[src/rtl/i2c_slave_fifo_pkg.sv]
// Shared definitions for the I2C slave receive path: transaction states and
// the address-byte decode used by the byte handler.
package i2c_slave_fifo_pkg;

  typedef enum logic [1:0] {
    S_IDLE   = 2'd0,
    S_ADDR   = 2'd1,
    S_DATA   = 2'd2,
    S_IGNORE = 2'd3
  } state_t;

  // FIFO entry is {first-byte flag, data byte}.
  localparam int FIFO_WIDTH = 9;

  // Only a write to our own address is accepted; a read is refused.
  function automatic logic addr_write_match(input logic [7:0] addr_byte,
                                            input logic [6:0] own_addr);
    return (addr_byte[7:1] == own_addr) && (addr_byte[0] == 1'b0);
  endfunction

endpackage

[src/rtl/i2c_slave_fifo_sync_fifo.sv]
// Show-ahead synchronous FIFO: head entry is visible with zero latency and
// the last popped entry stays on the output while empty.
module sync_fifo #(
  parameter int WIDTH      = 9,
  parameter int DEPTH_LOG2 = 3
) (
  input  logic                  clk,
  input  logic                  reset,
  input  logic                  push,
  input  logic [WIDTH-1:0]      push_data,
  input  logic                  pop,
  output logic [WIDTH-1:0]      head_data,
  output logic                  valid,
  output logic                  full,
  output logic [DEPTH_LOG2:0]   count
);

  localparam int DEPTH = 2 ** DEPTH_LOG2;
  localparam logic [DEPTH_LOG2:0] DEPTH_CNT = (DEPTH_LOG2 + 1)'(DEPTH);

  logic [WIDTH-1:0]      mem [DEPTH];
  logic [DEPTH_LOG2-1:0] wr_ptr_reg;
  logic [DEPTH_LOG2-1:0] rd_ptr_reg;
  logic [DEPTH_LOG2:0]   count_reg;
  logic [WIDTH-1:0]      last_reg;
  logic                  push_ok;
  logic                  pop_ok;

  // Full is judged on the registered count, so a same-cycle pop never frees a slot.
  assign full      = (count_reg == DEPTH_CNT);
  assign valid     = (count_reg != '0);
  assign push_ok   = push && !full;
  assign pop_ok    = pop && valid;
  assign count     = count_reg;
  assign head_data = valid ? mem[rd_ptr_reg] : last_reg;

  always_ff @(posedge clk) begin
    if (push_ok) begin
      mem[wr_ptr_reg] <= push_data;
    end
  end

  always_ff @(posedge clk or posedge reset) begin
    if (reset) begin
      wr_ptr_reg <= '0;
      rd_ptr_reg <= '0;
      count_reg  <= '0;
      last_reg   <= '0;
    end else begin
      if (push_ok) begin
        wr_ptr_reg <= wr_ptr_reg + 1'b1;
      end
      if (pop_ok) begin
        rd_ptr_reg <= rd_ptr_reg + 1'b1;
        last_reg   <= mem[rd_ptr_reg];
      end
      case ({push_ok, pop_ok})
        2'b10:   count_reg <= count_reg + 1'b1;
        2'b01:   count_reg <= count_reg - 1'b1;
        default: count_reg <= count_reg;
      endcase
    end
  end

endmodule

[src/rtl/i2c_slave_fifo.sv]
// I2C slave byte handler: decodes the address byte, ACKs and queues data
// bytes of write transactions to our address into a show-ahead FIFO.
module i2c_slave_fifo
  import i2c_slave_fifo_pkg::*;
#(
  parameter logic [6:0] I2C_ADDRESS = 7'd0,
  parameter int         DEPTH_LOG2  = 3
) (
  input  logic                clk,
  input  logic                reset,
  input  logic                start,
  input  logic                stop,
  input  logic [7:0]          write_data,
  input  logic                wr,
  output logic                wr_ack,
  output logic [7:0]          rx_data,
  output logic                rx_first,
  output logic                rx_valid,
  input  logic                rx_rd,
  output logic [DEPTH_LOG2:0] rx_count,
  output logic                overflow
);

  state_t state_reg, state_next;
  logic   wr_ack_reg, wr_ack_next;
  logic   first_reg, first_next;
  logic   overflow_reg, overflow_next;
  logic   push;
  logic   fifo_full;
  logic [FIFO_WIDTH-1:0] head;

  always_ff @(posedge clk or posedge reset) begin
    if (reset) begin
      state_reg    <= S_IDLE;
      wr_ack_reg   <= 1'b0;
      first_reg    <= 1'b0;
      overflow_reg <= 1'b0;
    end else begin
      state_reg    <= state_next;
      wr_ack_reg   <= wr_ack_next;
      first_reg    <= first_next;
      overflow_reg <= overflow_next;
    end
  end

  // Bus conditions take precedence; a byte strobed alongside them is dropped.
  always_comb begin
    state_next    = state_reg;
    wr_ack_next   = wr_ack_reg;
    first_next    = first_reg;
    overflow_next = 1'b0;
    push          = 1'b0;
    if (start) begin
      state_next = S_ADDR;
    end else if (stop) begin
      state_next = S_IDLE;
    end else if (wr) begin
      case (state_reg)
        S_ADDR: begin
          if (addr_write_match(write_data, I2C_ADDRESS)) begin
            wr_ack_next = 1'b1;
            first_next  = 1'b1;
            state_next  = S_DATA;
          end else begin
            wr_ack_next = 1'b0;
            state_next  = S_IGNORE;
          end
        end
        S_DATA: begin
          if (!fifo_full) begin
            push        = 1'b1;
            wr_ack_next = 1'b1;
            first_next  = 1'b0;
          end else begin
            wr_ack_next   = 1'b0;
            overflow_next = 1'b1;
            state_next    = S_IGNORE;
          end
        end
        default: wr_ack_next = 1'b0;
      endcase
    end
  end

  sync_fifo #(
    .WIDTH      (FIFO_WIDTH),
    .DEPTH_LOG2 (DEPTH_LOG2)
  ) u_fifo (
    .clk       (clk),
    .reset     (reset),
    .push      (push),
    .push_data ({first_reg, write_data}),
    .pop       (rx_rd),
    .head_data (head),
    .valid     (rx_valid),
    .full      (fifo_full),
    .count     (rx_count)
  );

  assign rx_first = head[8];
  assign rx_data  = head[7:0];
  assign wr_ack   = wr_ack_reg;
  assign overflow = overflow_reg;

endmodule

[config.mk]
export PLATFORM = ihp-sg13g2
export DESIGN_NAME = i2c_slave_fifo
export DESIGN_NICKNAME = d
export VERILOG_FILES = /design/src/rtl/i2c_slave_fifo_pkg.sv /design/src/rtl/i2c_slave_fifo_sync_fifo.sv /design/src/rtl/i2c_slave_fifo.sv
export SDC_FILE = /design/constraint.sdc
export NUM_CORES = 1
export LEC_CHECK = 0
export BUFFER_PORTS_ARGS = -buffer_cell sg13g2_buf_2
export CAP_MARGIN = 20
export CORE_MARGIN = 20
export CORE_UTILIZATION = 30
export DETAILED_ROUTE_END_ITERATION = 8
export PLACE_DENSITY = 0.52
export SKIP_CTS_REPAIR_TIMING = 1
export SYNTH_ARGS = -nofsm -noshare
export SYNTH_HDL_FRONTEND = slang
export SYNTH_SLANG_ARGS = --single-unit
[constraint.sdc]
create_clock -name clk -period 1.87 [get_ports clk]
set_input_delay 0.0935 -clock clk [delete_from_list [all_inputs] [get_ports clk]]
set_output_delay 0.0935 -clock clk [all_outputs]
set_load 0.01 [all_outputs]
==> results.py, run 1 <==
metrics = {
    "clock_tree": {
        "cts_tree": "built",
        "cts_buffers": 17,
        "cts.clk_slew.worst_paths_ns": 0.03,
        "htree_levels": 4,
        "root_buffer": "buf_8",
        "insertion_delay_ns": 0.30,
        "clock_sinks": 96,
        "cts_buffer_depth": 2,
    },
    "timing": {
        "maxSlewHeadroom_pct": 86.2,
        "drv_fanout": 1,
        "fin_worst_skew_ns": 0.00577,
        "hold_ws_ns": 0.00642,
        "setup_tns_ns": 0,
        "hold_viol": 0,
        "worst_pin_slew_ns": 0.346,
        "drv_slew": 0,
        "period_share_pct": 87.1,
        "fin_crit_ns": 1.63,
        "rsz0062_at_grt": "false",
        "max_freq_mhz": 614,
        "finalSetupViolCount": 0,
    },
    "grt": {
        "first_global_vias": 2957,
        "grt_pass1_wl_mm": 21.2,
        "antenna_found_initial": 0,
        "gr-usage-all-layers_pct": 4.58,
        "grt_max_degree": 17,
        "grt_overflow": 0,
    },
    "logic_synthesis": {
        "ys_types": 30,
        "ys.warnings.count": 1,
        "synth_ff_type": "dfrbpq_1",
        "ys_ff_latch": 96,
        "netlist_instances": 310,
        "synth-seq-area-share_pct": 55.8,
        "syn_area_um2": 8440,
        "syn_area_per_cell_um2": 27.2,
    },
    "die": {
        "start_util_pct": 31.0,
        "core-area_um2": 27200,
        "dieArea_um2": 43100,
        "n_tap_cell": 0,
        "num_rows": 43,
        "fp.dieH_um": 208,
        "pin_count": 30,
        "die_x_um": 208,
    },
    "routing": {
        "drc": 0,
        "wirelength_mm": 14.0,
        "viasPerCell": 5.95,
        "wire_per_inst_um": 31.5,
        "drtAntennaViolNets": 0,
        "drtIter0Drc": 77,
        "vias": 2634,
        "dr.pass1.iters": 4,
    },
    "final_layout": {
        "layout.nets": 459,
        "num_antenna_cells": 0,
        "layout-drive-gt1-share_pct": 22.6,
        "area_growth_pct": 17.0,
        "largest_reg_flops": 72,
    },
    "setup_path": {
        "worstSetupPathType": "register to primary output",
        "slowest_stage": "inv_1",
        "crit_family": "buffers and inverters",
        "cp.required_ns": 1.78,
        "worstSetupEndpointType": "primary output",
        "crit_buf_inv": 3,
        "max_stage_delay_ns": 0.27,
        "cp.arrival_ns": 1.54,
        "path_max_fanout": 8,
        "cp_cell_sequence": "nor4_1 -> inv_1 -> buf_1 -> mux2_1 -> buf_2",
        "cp-start-kind": "register",
    },
    "outcome": {
        "violations": "max-fanout violations",
        "outcome": "finished, violations left",
    },
    "placement": {
        "port_buffers": 29,
        "hpwlAfterDp_mm": 10.7,
        "gp_congestion": 0.466,
    },
    "flow_run": {
        "maxCapViolCount": 0,
    },
    "power_and_ir_drop": {
        "vdd_ir_drop_max_mv": 3.44,
        "leakage_uw": 1.15,
        "power.density_nw_per_um2": 604,
    },
    "worst_hold_path": {
        "min-delay-path-class": "input port to register",
    },
}
layout make-up:
type                       count  area, µm²
timing repair buffer          70        606
multi-input combinational    179       3240
inverter                       9       52.6
clock buffer                  17        749
tie                           72        523
sequential                    96       4700
fill                        1661      17400
layer usage:
layer	GRT usage [%]	vias up	routed length, µm
Metal3	7.83	20	6410
Metal5	0	-	0
Metal4	0	0	127
Metal2	10.8	1195	7440
Metal1	-	1419	-
power breakdown:
part | internal (µW) | switching [µW]
sequential | 2950 | 137
clock | 1280 | 595
combinational | 660 | 338
total | 4890 | 1070
worst min-delay path: cells and delay by family:
| kind | cells | cell delay, ns |
|---|---|---|
| buffers and inverters | 1 | 0.06 |
| AND/OR/NAND/NOR | 2 | 0.11 |
kinds of logic after synthesis:
logic type | share of synthesized area (%)
mux | 30.3
flops | 55.8
simple gates | 5.42
buf+inv | 5.76
compound gates | 1.12
xor+xnor | 1.55
other cells | 0.0860
synthesized netlist by cell type (2+ instances only):
master    count  share of area (%)
a21oi_1       4               0.43
a22oi_1       2               0.26
and2_1        3               0.32
buf_1         7               0.60
buf_4         3               0.52
buf_8        14                3.9
dfrbpq_1     96                 56
inv_1         7               0.45
inv_2         2               0.17
mux2_1       58                 12
mux2_2       41                9.7
mux4_1       18                8.1
nand2_1       5               0.43
nand3_1       8               0.86
nand4_1       2               0.26
nor2_1        7               0.60
nor3_1        5               0.54
nor4_1        3               0.39
nor4_2        5                1.3
or2_1         2               0.22
xnor2_1       9                1.5
cell usage in the layout, fill, tap and decap left out:
cell and n:
nor2_2 1, o21ai_1 1, inv_1 7, nand2b_1 1, nor3_1 5, nor4_1 3, tiehi 72, nand2_1 5
mux4_1 18, nor4_2 5, a221oi_1 1, dfrbpq_1 96, nand2b_2 1, a21oi_1 4, buf_1 36, a22oi_1 2
buf_16 16, dlygate4sd3_1 1, mux2_1 58, nand4_1 2, and2_1 3, inv_2 2, nor2_1 7, xnor2_1 9
nor2b_1 1, buf_2 31, a21o_1 1, buf_8 3, or2_1 2, mux2_2 41, nand3_1 8
path summary, 6_finish.rpt:
kind,start,endpoint,slack [ns],cells after the start
setup / recovery,u_fifo.count[1],rx_data[7],0.24,5
hold / removal,stop,state_reg[1],0.006,3
setup reg to reg,u_fifo.count[1],u_fifo.mem[1][5],0.52,6
hold reg to reg,first_reg,first_reg,0.29,2
max in group asynchronous,reset,u_fifo.rd_ptr_reg[2],1.22,4
min in group asynchronous,reset,u_fifo.rd_ptr_reg[0],0.14,2
metrics by stage:
step           utilization [%]  cells  area [µm²]  power [µW]  worst slack [ns]
2_1_floorplan                -    381        8950        3900             0.651
3_3_place_gp              33.4    425        9110        4130             0.468
3_5_place_dp              33.4    425        9110        4130             0.453
4_1_cts                   36.2    442        9860        6020             0.213
5_1_grt                   36.3    443        9870        6150            0.0856
6_report                  36.3    443        9870        5960             0.241
No activity file was read; power rests on OpenSTA's default activity.
==> run 2, diff against run 1 <==
ABC_AREA = 1   (was unset)
==> results.py, run 2 <==
metrics = {
    "timing": {
        "period_share_pct": 90.1,
        "drv_slew": 0,
        "finalSetupViolCount": 0,
        "fin_crit_ns": 1.68,
        "drv_fanout": 1,
        "maxSlewHeadroom_pct": 86.0,
        "hold_viol": 0,
        "rsz0062_at_grt": "false",
        "max_freq_mhz": 594,
        "worst_pin_slew_ns": 0.351,
        "setup_tns_ns": 0,
        "fin_worst_skew_ns": 0.00472,
    },
    "logic_synthesis": {
        "netlist_instances": 521,
        "synth-seq-area-share_pct": 55.2,
        "synthTopCellsByCount": "96 x dfrbpq_1, 86 x a21oi_1, 68 x nand2_1",
        "yosysTopAreaCell": "dfrbpq_1",
        "ys_types": 27,
        "ys_ff_latch": 96,
        "ys.warnings.count": 1,
        "yosysTopAreaCellShare_pct": 55.2,
        "yosysMostFrequentCell": "dfrbpq_1",
        "synthTopCellsByArea": "dfrbpq_1 55%, a21oi_1 9.2%, o21ai_1 6.0%",
        "syn_area_um2": 8520,
        "synth_ff_type": "dfrbpq_1",
        "syn_area_per_cell_um2": 16.4,
    },
    "routing": {
        "drc": 0,
        "dr_wl_metal4_um": 106,
        "wirelength_mm": 16.2,
        "drt-metal2-wl_mm": 8.71,
        "vias": 3742,
        "wire_per_inst_um": 24.9,
        "viasPerCell": 5.73,
        "dr.pass1.iters": 4,
        "drtIter0Drc": 159,
        "metal3_length_mm": 7.42,
        "drtAntennaViolNets": 0,
    },
    "final_layout": {
        "fin_area_um2": 10000,
        "seq_area_um2": 4700,
        "nFillCells": 1759,
        "final_cell_mix": "96 x dfrbpq_1, 86 x a21oi_1, 72 x tiehi, 68 x nand2_1, 64 x nor2_1",
        "layout.nets": 669,
        "num_antenna_cells": 0,
        "largest_reg_flops": 72,
        "layout-drive-gt1-share_pct": 11.5,
        "layoutNonFillerInstCount": 653,
        "multi_input_area_um2": 3060,
        "area_growth_pct": 17.4,
        "layout.cells.most_common": "dfrbpq_1",
    },
    "grt": {
        "first_global_vias": 3858,
        "grt_max_degree": 17,
        "antenna_found_initial": 0,
        "grt_pass1_wl_mm": 25.0,
        "grt_overflow": 0,
        "gr-usage-all-layers_pct": 5.17,
    },
    "power_and_ir_drop": {
        "vdd_ir_drop_max_mv": 10.1,
        "leakage_uw": 1.13,
        "power.density_nw_per_um2": 637,
    },
    "outcome": {
        "outcome": "finished, violations left",
        "violations": "max-fanout violations",
    },
    "die": {
        "core-area_um2": 27300,
        "pin_count": 30,
        "num_rows": 43,
        "n_tap_cell": 0,
        "fp.dieH_um": 209,
        "die_x_um": 209,
        "dieArea_um2": 43500,
        "start_util_pct": 31.2,
    },
    "clock_tree": {
        "cts_buffer_depth": 2,
        "clock_sinks": 96,
        "cts_tree": "built",
        "cts.clk_slew.worst_paths_ns": 0.03,
        "insertion_delay_ns": 0.30,
        "htree_levels": 4,
        "root_buffer": "buf_8",
        "cts_buffers": 17,
    },
    "placement": {
        "gp_congestion": 0.455,
        "dp.cells": 628,
        "placed_cell_area_um2": 9120,
        "hpwlAfterDp_mm": 12.4,
        "port_buffers": 29,
    },
    "setup_path": {
        "cp-start-kind": "register",
        "cp_cell_sequence": "buf_1 -> buf_1 -> a21oi_1 -> o21ai_1 -> nand3_1 -> nand2_1 -> a21oi_1 -> buf_2",
        "crit_buf_inv": 3,
        "max_stage_delay_ns": 0.27,
        "cp.required_ns": 1.78,
        "worstSetupPathType": "register to primary output",
        "crit_family": "buffers and inverters",
        "path_max_fanout": 8,
        "cp.arrival_ns": 1.59,
        "worstSetupEndpointType": "primary output",
        "slowest_stage": "dfrbpq_1",
    },
    "worst_hold_path": {
        "min-delay-path-class": "input port to register",
    },
    "flow_run": {
        "maxCapViolCount": 0,
    },
}
==> run 2: cell count changes in the layout (fill, tap and decap cells not counted), sizes merged, moves of 18 or more <==
cell	before	now
mux2	99	0
inv	9	46
nand2	5	76
a21oi	4	86
mux4	18	0
nor2	8	68
o21ai	1	56
==> run 2: path summary, 6_finish.rpt <==
path | slack, ns | cells after the start | end | from
max in group asynchronous | 1.27 | 4 | u_fifo.rd_ptr_reg[2] | reset
min in group asynchronous | 0.15 | 2 | state_reg[1] | reset
worst max register to register | 0.37 | 8 | u_fifo.last_reg[4] | u_fifo.count[1]
worst min register to register | 0.29 | 2 | u_fifo.last_reg[1] | u_fifo.last_reg[1]
worst min-delay path | 0.005 | 3 | u_fifo.mem[1][6] | write_data[6]
worst max-delay path | 0.19 | 8 | rx_data[7] | u_fifo.rd_ptr_reg[0]
==> run 2: where the power goes <==
part / switching (µW) / total, µW / internal, µW
Sequential: 129 / 3180 / 3050
Clock: 610 / 1890 / 1280
Combinational: 824 / 1300 / 480
==> run 2: logic make-up after synthesis <==
group	Yosys count	share of synthesized area (%)
buf+inv	77	8.78
other cells	1	0.0852
flops	96	55.2
xor+xnor	9	1.53
simple gates	187	18.1
compound gates	151	16.3
==> run 2: worst reg2reg max path, stage delays in order, from the launching register on <==
cell and delay (ns):
dfrbpq_1 0.21, nor2_1 0.12, nand3_1 0.26, nand2_2 0.17, inv_1 0.18, buf_1 0.16
buf_1 0.16, nor2_1 0.08, a21oi_1 0.04
==> run 2: layout make-up <==
| type | count | area share [%] |
|---|---|---|
| clock buffer | 17 | 7.49 |
| sequential | 96 | 47.0 |
| timing repair buffer | 75 | 6.98 |
| multi-input combinational | 347 | 30.6 |
| inverter | 46 | 2.65 |
| tie | 72 | 5.22 |
==> run 2: per-layer routing <==
| layer | track usage [%] | part of all wire [%] | vias up |
|---|---|---|---|
| Metal3 | 8.63 | 46 | 38 |
| Metal4 | 0 | 0.65 | 0 |
| Metal2 | 12.5 | 54 | 1712 |
| Metal5 | 0 | 0 | - |
| Metal1 | - | - | 1992 |
==> run 2: per-stage QoR <==
step	total power, µW	utilization [%]	hold WS [ns]	setup slack (ns)
finish	6370	36.6	0.00489	0.185
global route	6680	36.6	0.00789	0.0517
CTS	6420	36.1	-0.0543	0.0866
detailed placement	4510	33.4	0.283	0.385
global placement	4490	33.4	0.278	0.401
floorplan	3960	-	0.186	0.762
==> run 3, diff against run 2 <==
PLACE_DENSITY = 0.54   (was 0.52)
clock period = 1.35 ns   (was 1.87 ns; I/O delays follow)
==> results.py, run 3 (same netlist as run 2, synthesis figures left out) <==
metrics = {
    "final_layout": {
        "final_cell_mix": "94 x dfrbpq_1, 75 x a21oi_1, 72 x tiehi, 61 x buf_1, 60 x nor2_1",
        "nFillCells": 1700,
        "num_antenna_cells": 0,
        "layout.cells.most_common": "dfrbpq_1",
        "post-route-util_pct": 40.2,
        "largest_reg_flops": 72,
        "area_growth_pct": 28.7,
        "layout.nets": 734,
        "layout-drive-gt1-share_pct": 19.5,
    },
    "power_and_ir_drop": {
        "totalPowerFinal_uw": 9580,
        "leakage_uw": 1.09,
        "vdd_ir_drop_max_mv": 26.2,
        "power.density_nw_per_um2": 874,
    },
    "die": {
        "n_tap_cell": 0,
        "start_util_pct": 31.2,
        "die_x_um": 209,
        "pin_count": 30,
        "dieArea_um2": 43500,
        "num_rows": 43,
        "fp.dieH_um": 209,
        "core-area_um2": 27300,
    },
    "timing": {
        "setup_tns_ns": -0.00792,
        "drv_slew": 0,
        "max_freq_mhz": 736,
        "period_share_pct": 101,
        "drv_fanout": 1,
        "hold_viol": 0,
        "worst_slack_ns": -0.00792,
        "fin_worst_skew_ns": 0.00387,
        "maxSlewHeadroom_pct": 86.3,
        "fin_crit_ns": 1.36,
        "hold_ws_ns": 0.0127,
        "rsz0062_at_grt": "true",
        "worst_pin_slew_ns": 0.342,
        "finalSetupViolCount": 1,
    },
    "setup_path": {
        "crit_family": "simple AND/OR/NAND/NOR gates",
        "slowest_stage": "dfrbpq_2",
        "cp_cell_sequence": "buf_1 -> nor2_2 -> buf_2 -> a221oi_1 -> nand2_1 -> nand3_1 -> nand2_1 -> buf_2",
        "path_max_fanout": 6,
        "cp.required_ns": 1.28,
        "cp.arrival_ns": 1.29,
        "worstSetupEndpointType": "primary output",
        "crit_buf_inv": 3,
        "max_stage_delay_ns": 0.22,
        "worstSetupPathType": "register to primary output",
        "cp-start-kind": "register",
    },
    "routing": {
        "viasPerCell": 5.53,
        "top_layer_used": "Metal4",
        "wirelength_mm": 17.4,
        "drtIter0Drc": 200,
        "drtAntennaViolNets": 0,
        "wire_per_inst_um": 24.2,
        "vias": 3972,
        "dr.pass1.iters": 6,
        "metal3_length_mm": 7.93,
        "drt-metal2-wl_mm": 9.10,
        "drc": 0,
        "dr_wl_metal4_um": 366,
    },
    "clock_tree": {
        "cts.clk_slew.worst_paths_ns": 0.03,
        "cts_buffers": 17,
        "clock_sinks": 96,
        "cts_tree": "built",
        "htree_levels": 4,
        "cts_buffer_depth": 2,
        "insertion_delay_ns": 0.30,
        "root_buffer": "buf_8",
    },
    "grt": {
        "grt_overflow": 0,
        "antenna_found_initial": 0,
        "grt_max_degree": 17,
        "first_global_vias": 3961,
        "gr-usage-all-layers_pct": 5.33,
        "grt_pass1_wl_mm": 25.8,
    },
    "placement": {
        "place_ws_ns": -0.0415,
        "gp_congestion": 0.465,
        "port_buffers": 29,
        "hpwlAfterDp_mm": 13.1,
    },
    "flow_run": {
        "maxCapViolCount": 0,
    },
    "outcome": {
        "outcome": "finished, violations left",
        "violations": "max-fanout violations, negative setup slack",
    },
    "worst_hold_path": {
        "min-delay-path-class": "input port to register",
    },
}
## run 3: changes by cell type in the layout (fill, tap and decap cells not counted), moves of 4 or more
cell / change
a21oi_1: -11
buf_8: +16
nand2_1: -10
buf_2: +16
nor2_1: -4
buf_1: +28
nor2_2: +4
a21oi_2: +11
nand2_2: +10
## run 3: worst min-delay path, stage by stage
cell	delay [ns]
buf_2	0.07
nand2_1	0.07
a21oi_1	0.07
## run 3: final cells by class
cell class	count	area [µm²]	area share (%)
multi-input combinational	347	3180	29.0
inverter	46	272	2.48
timing repair buffer	140	1530	14.0
clock buffer	17	749	6.83
sequential	96	4710	42.9
tie	72	523	4.77
## run 3: where the power goes
part,internal (µW),switching [µW]
logic,1150,1420
clock network,1770,854
registers,4230,156
total,7150,2420
## run 3: final timing paths
kind | from | end | slack [ns] | cells past startpoint
setup / recovery | u_fifo.rd_ptr_reg[0] | rx_data[1] | -0.008 | 8
hold / removal | wr | state_reg[1] | 0.01 | 3
setup reg to reg | state_reg[1] | u_fifo.mem[3][2] | 0.06 | 10
hold reg to reg | u_fifo.mem[3][6] | u_fifo.mem[3][6] | 0.29 | 2
max in group asynchronous | reset | u_fifo.last_reg[3] | 0.91 | 3
min in group asynchronous | reset | u_fifo.count[0] | 0.15 | 2
## run 3: through the flow
step	std cells	area, µm²
2_1_floorplan	592	9030
3_3_place_gp	656	9410
3_5_place_dp	656	9410
4_1_cts	673	10200
5_1_grt	718	11000
6_report	718	11000
## run 3: per-layer routing
metal,vias up,GRT usage [%]
Metal5,-,0
Metal4,0,0.0206
Metal3,62,9.12
Metal2,1784,12.5
Metal1,2126,-
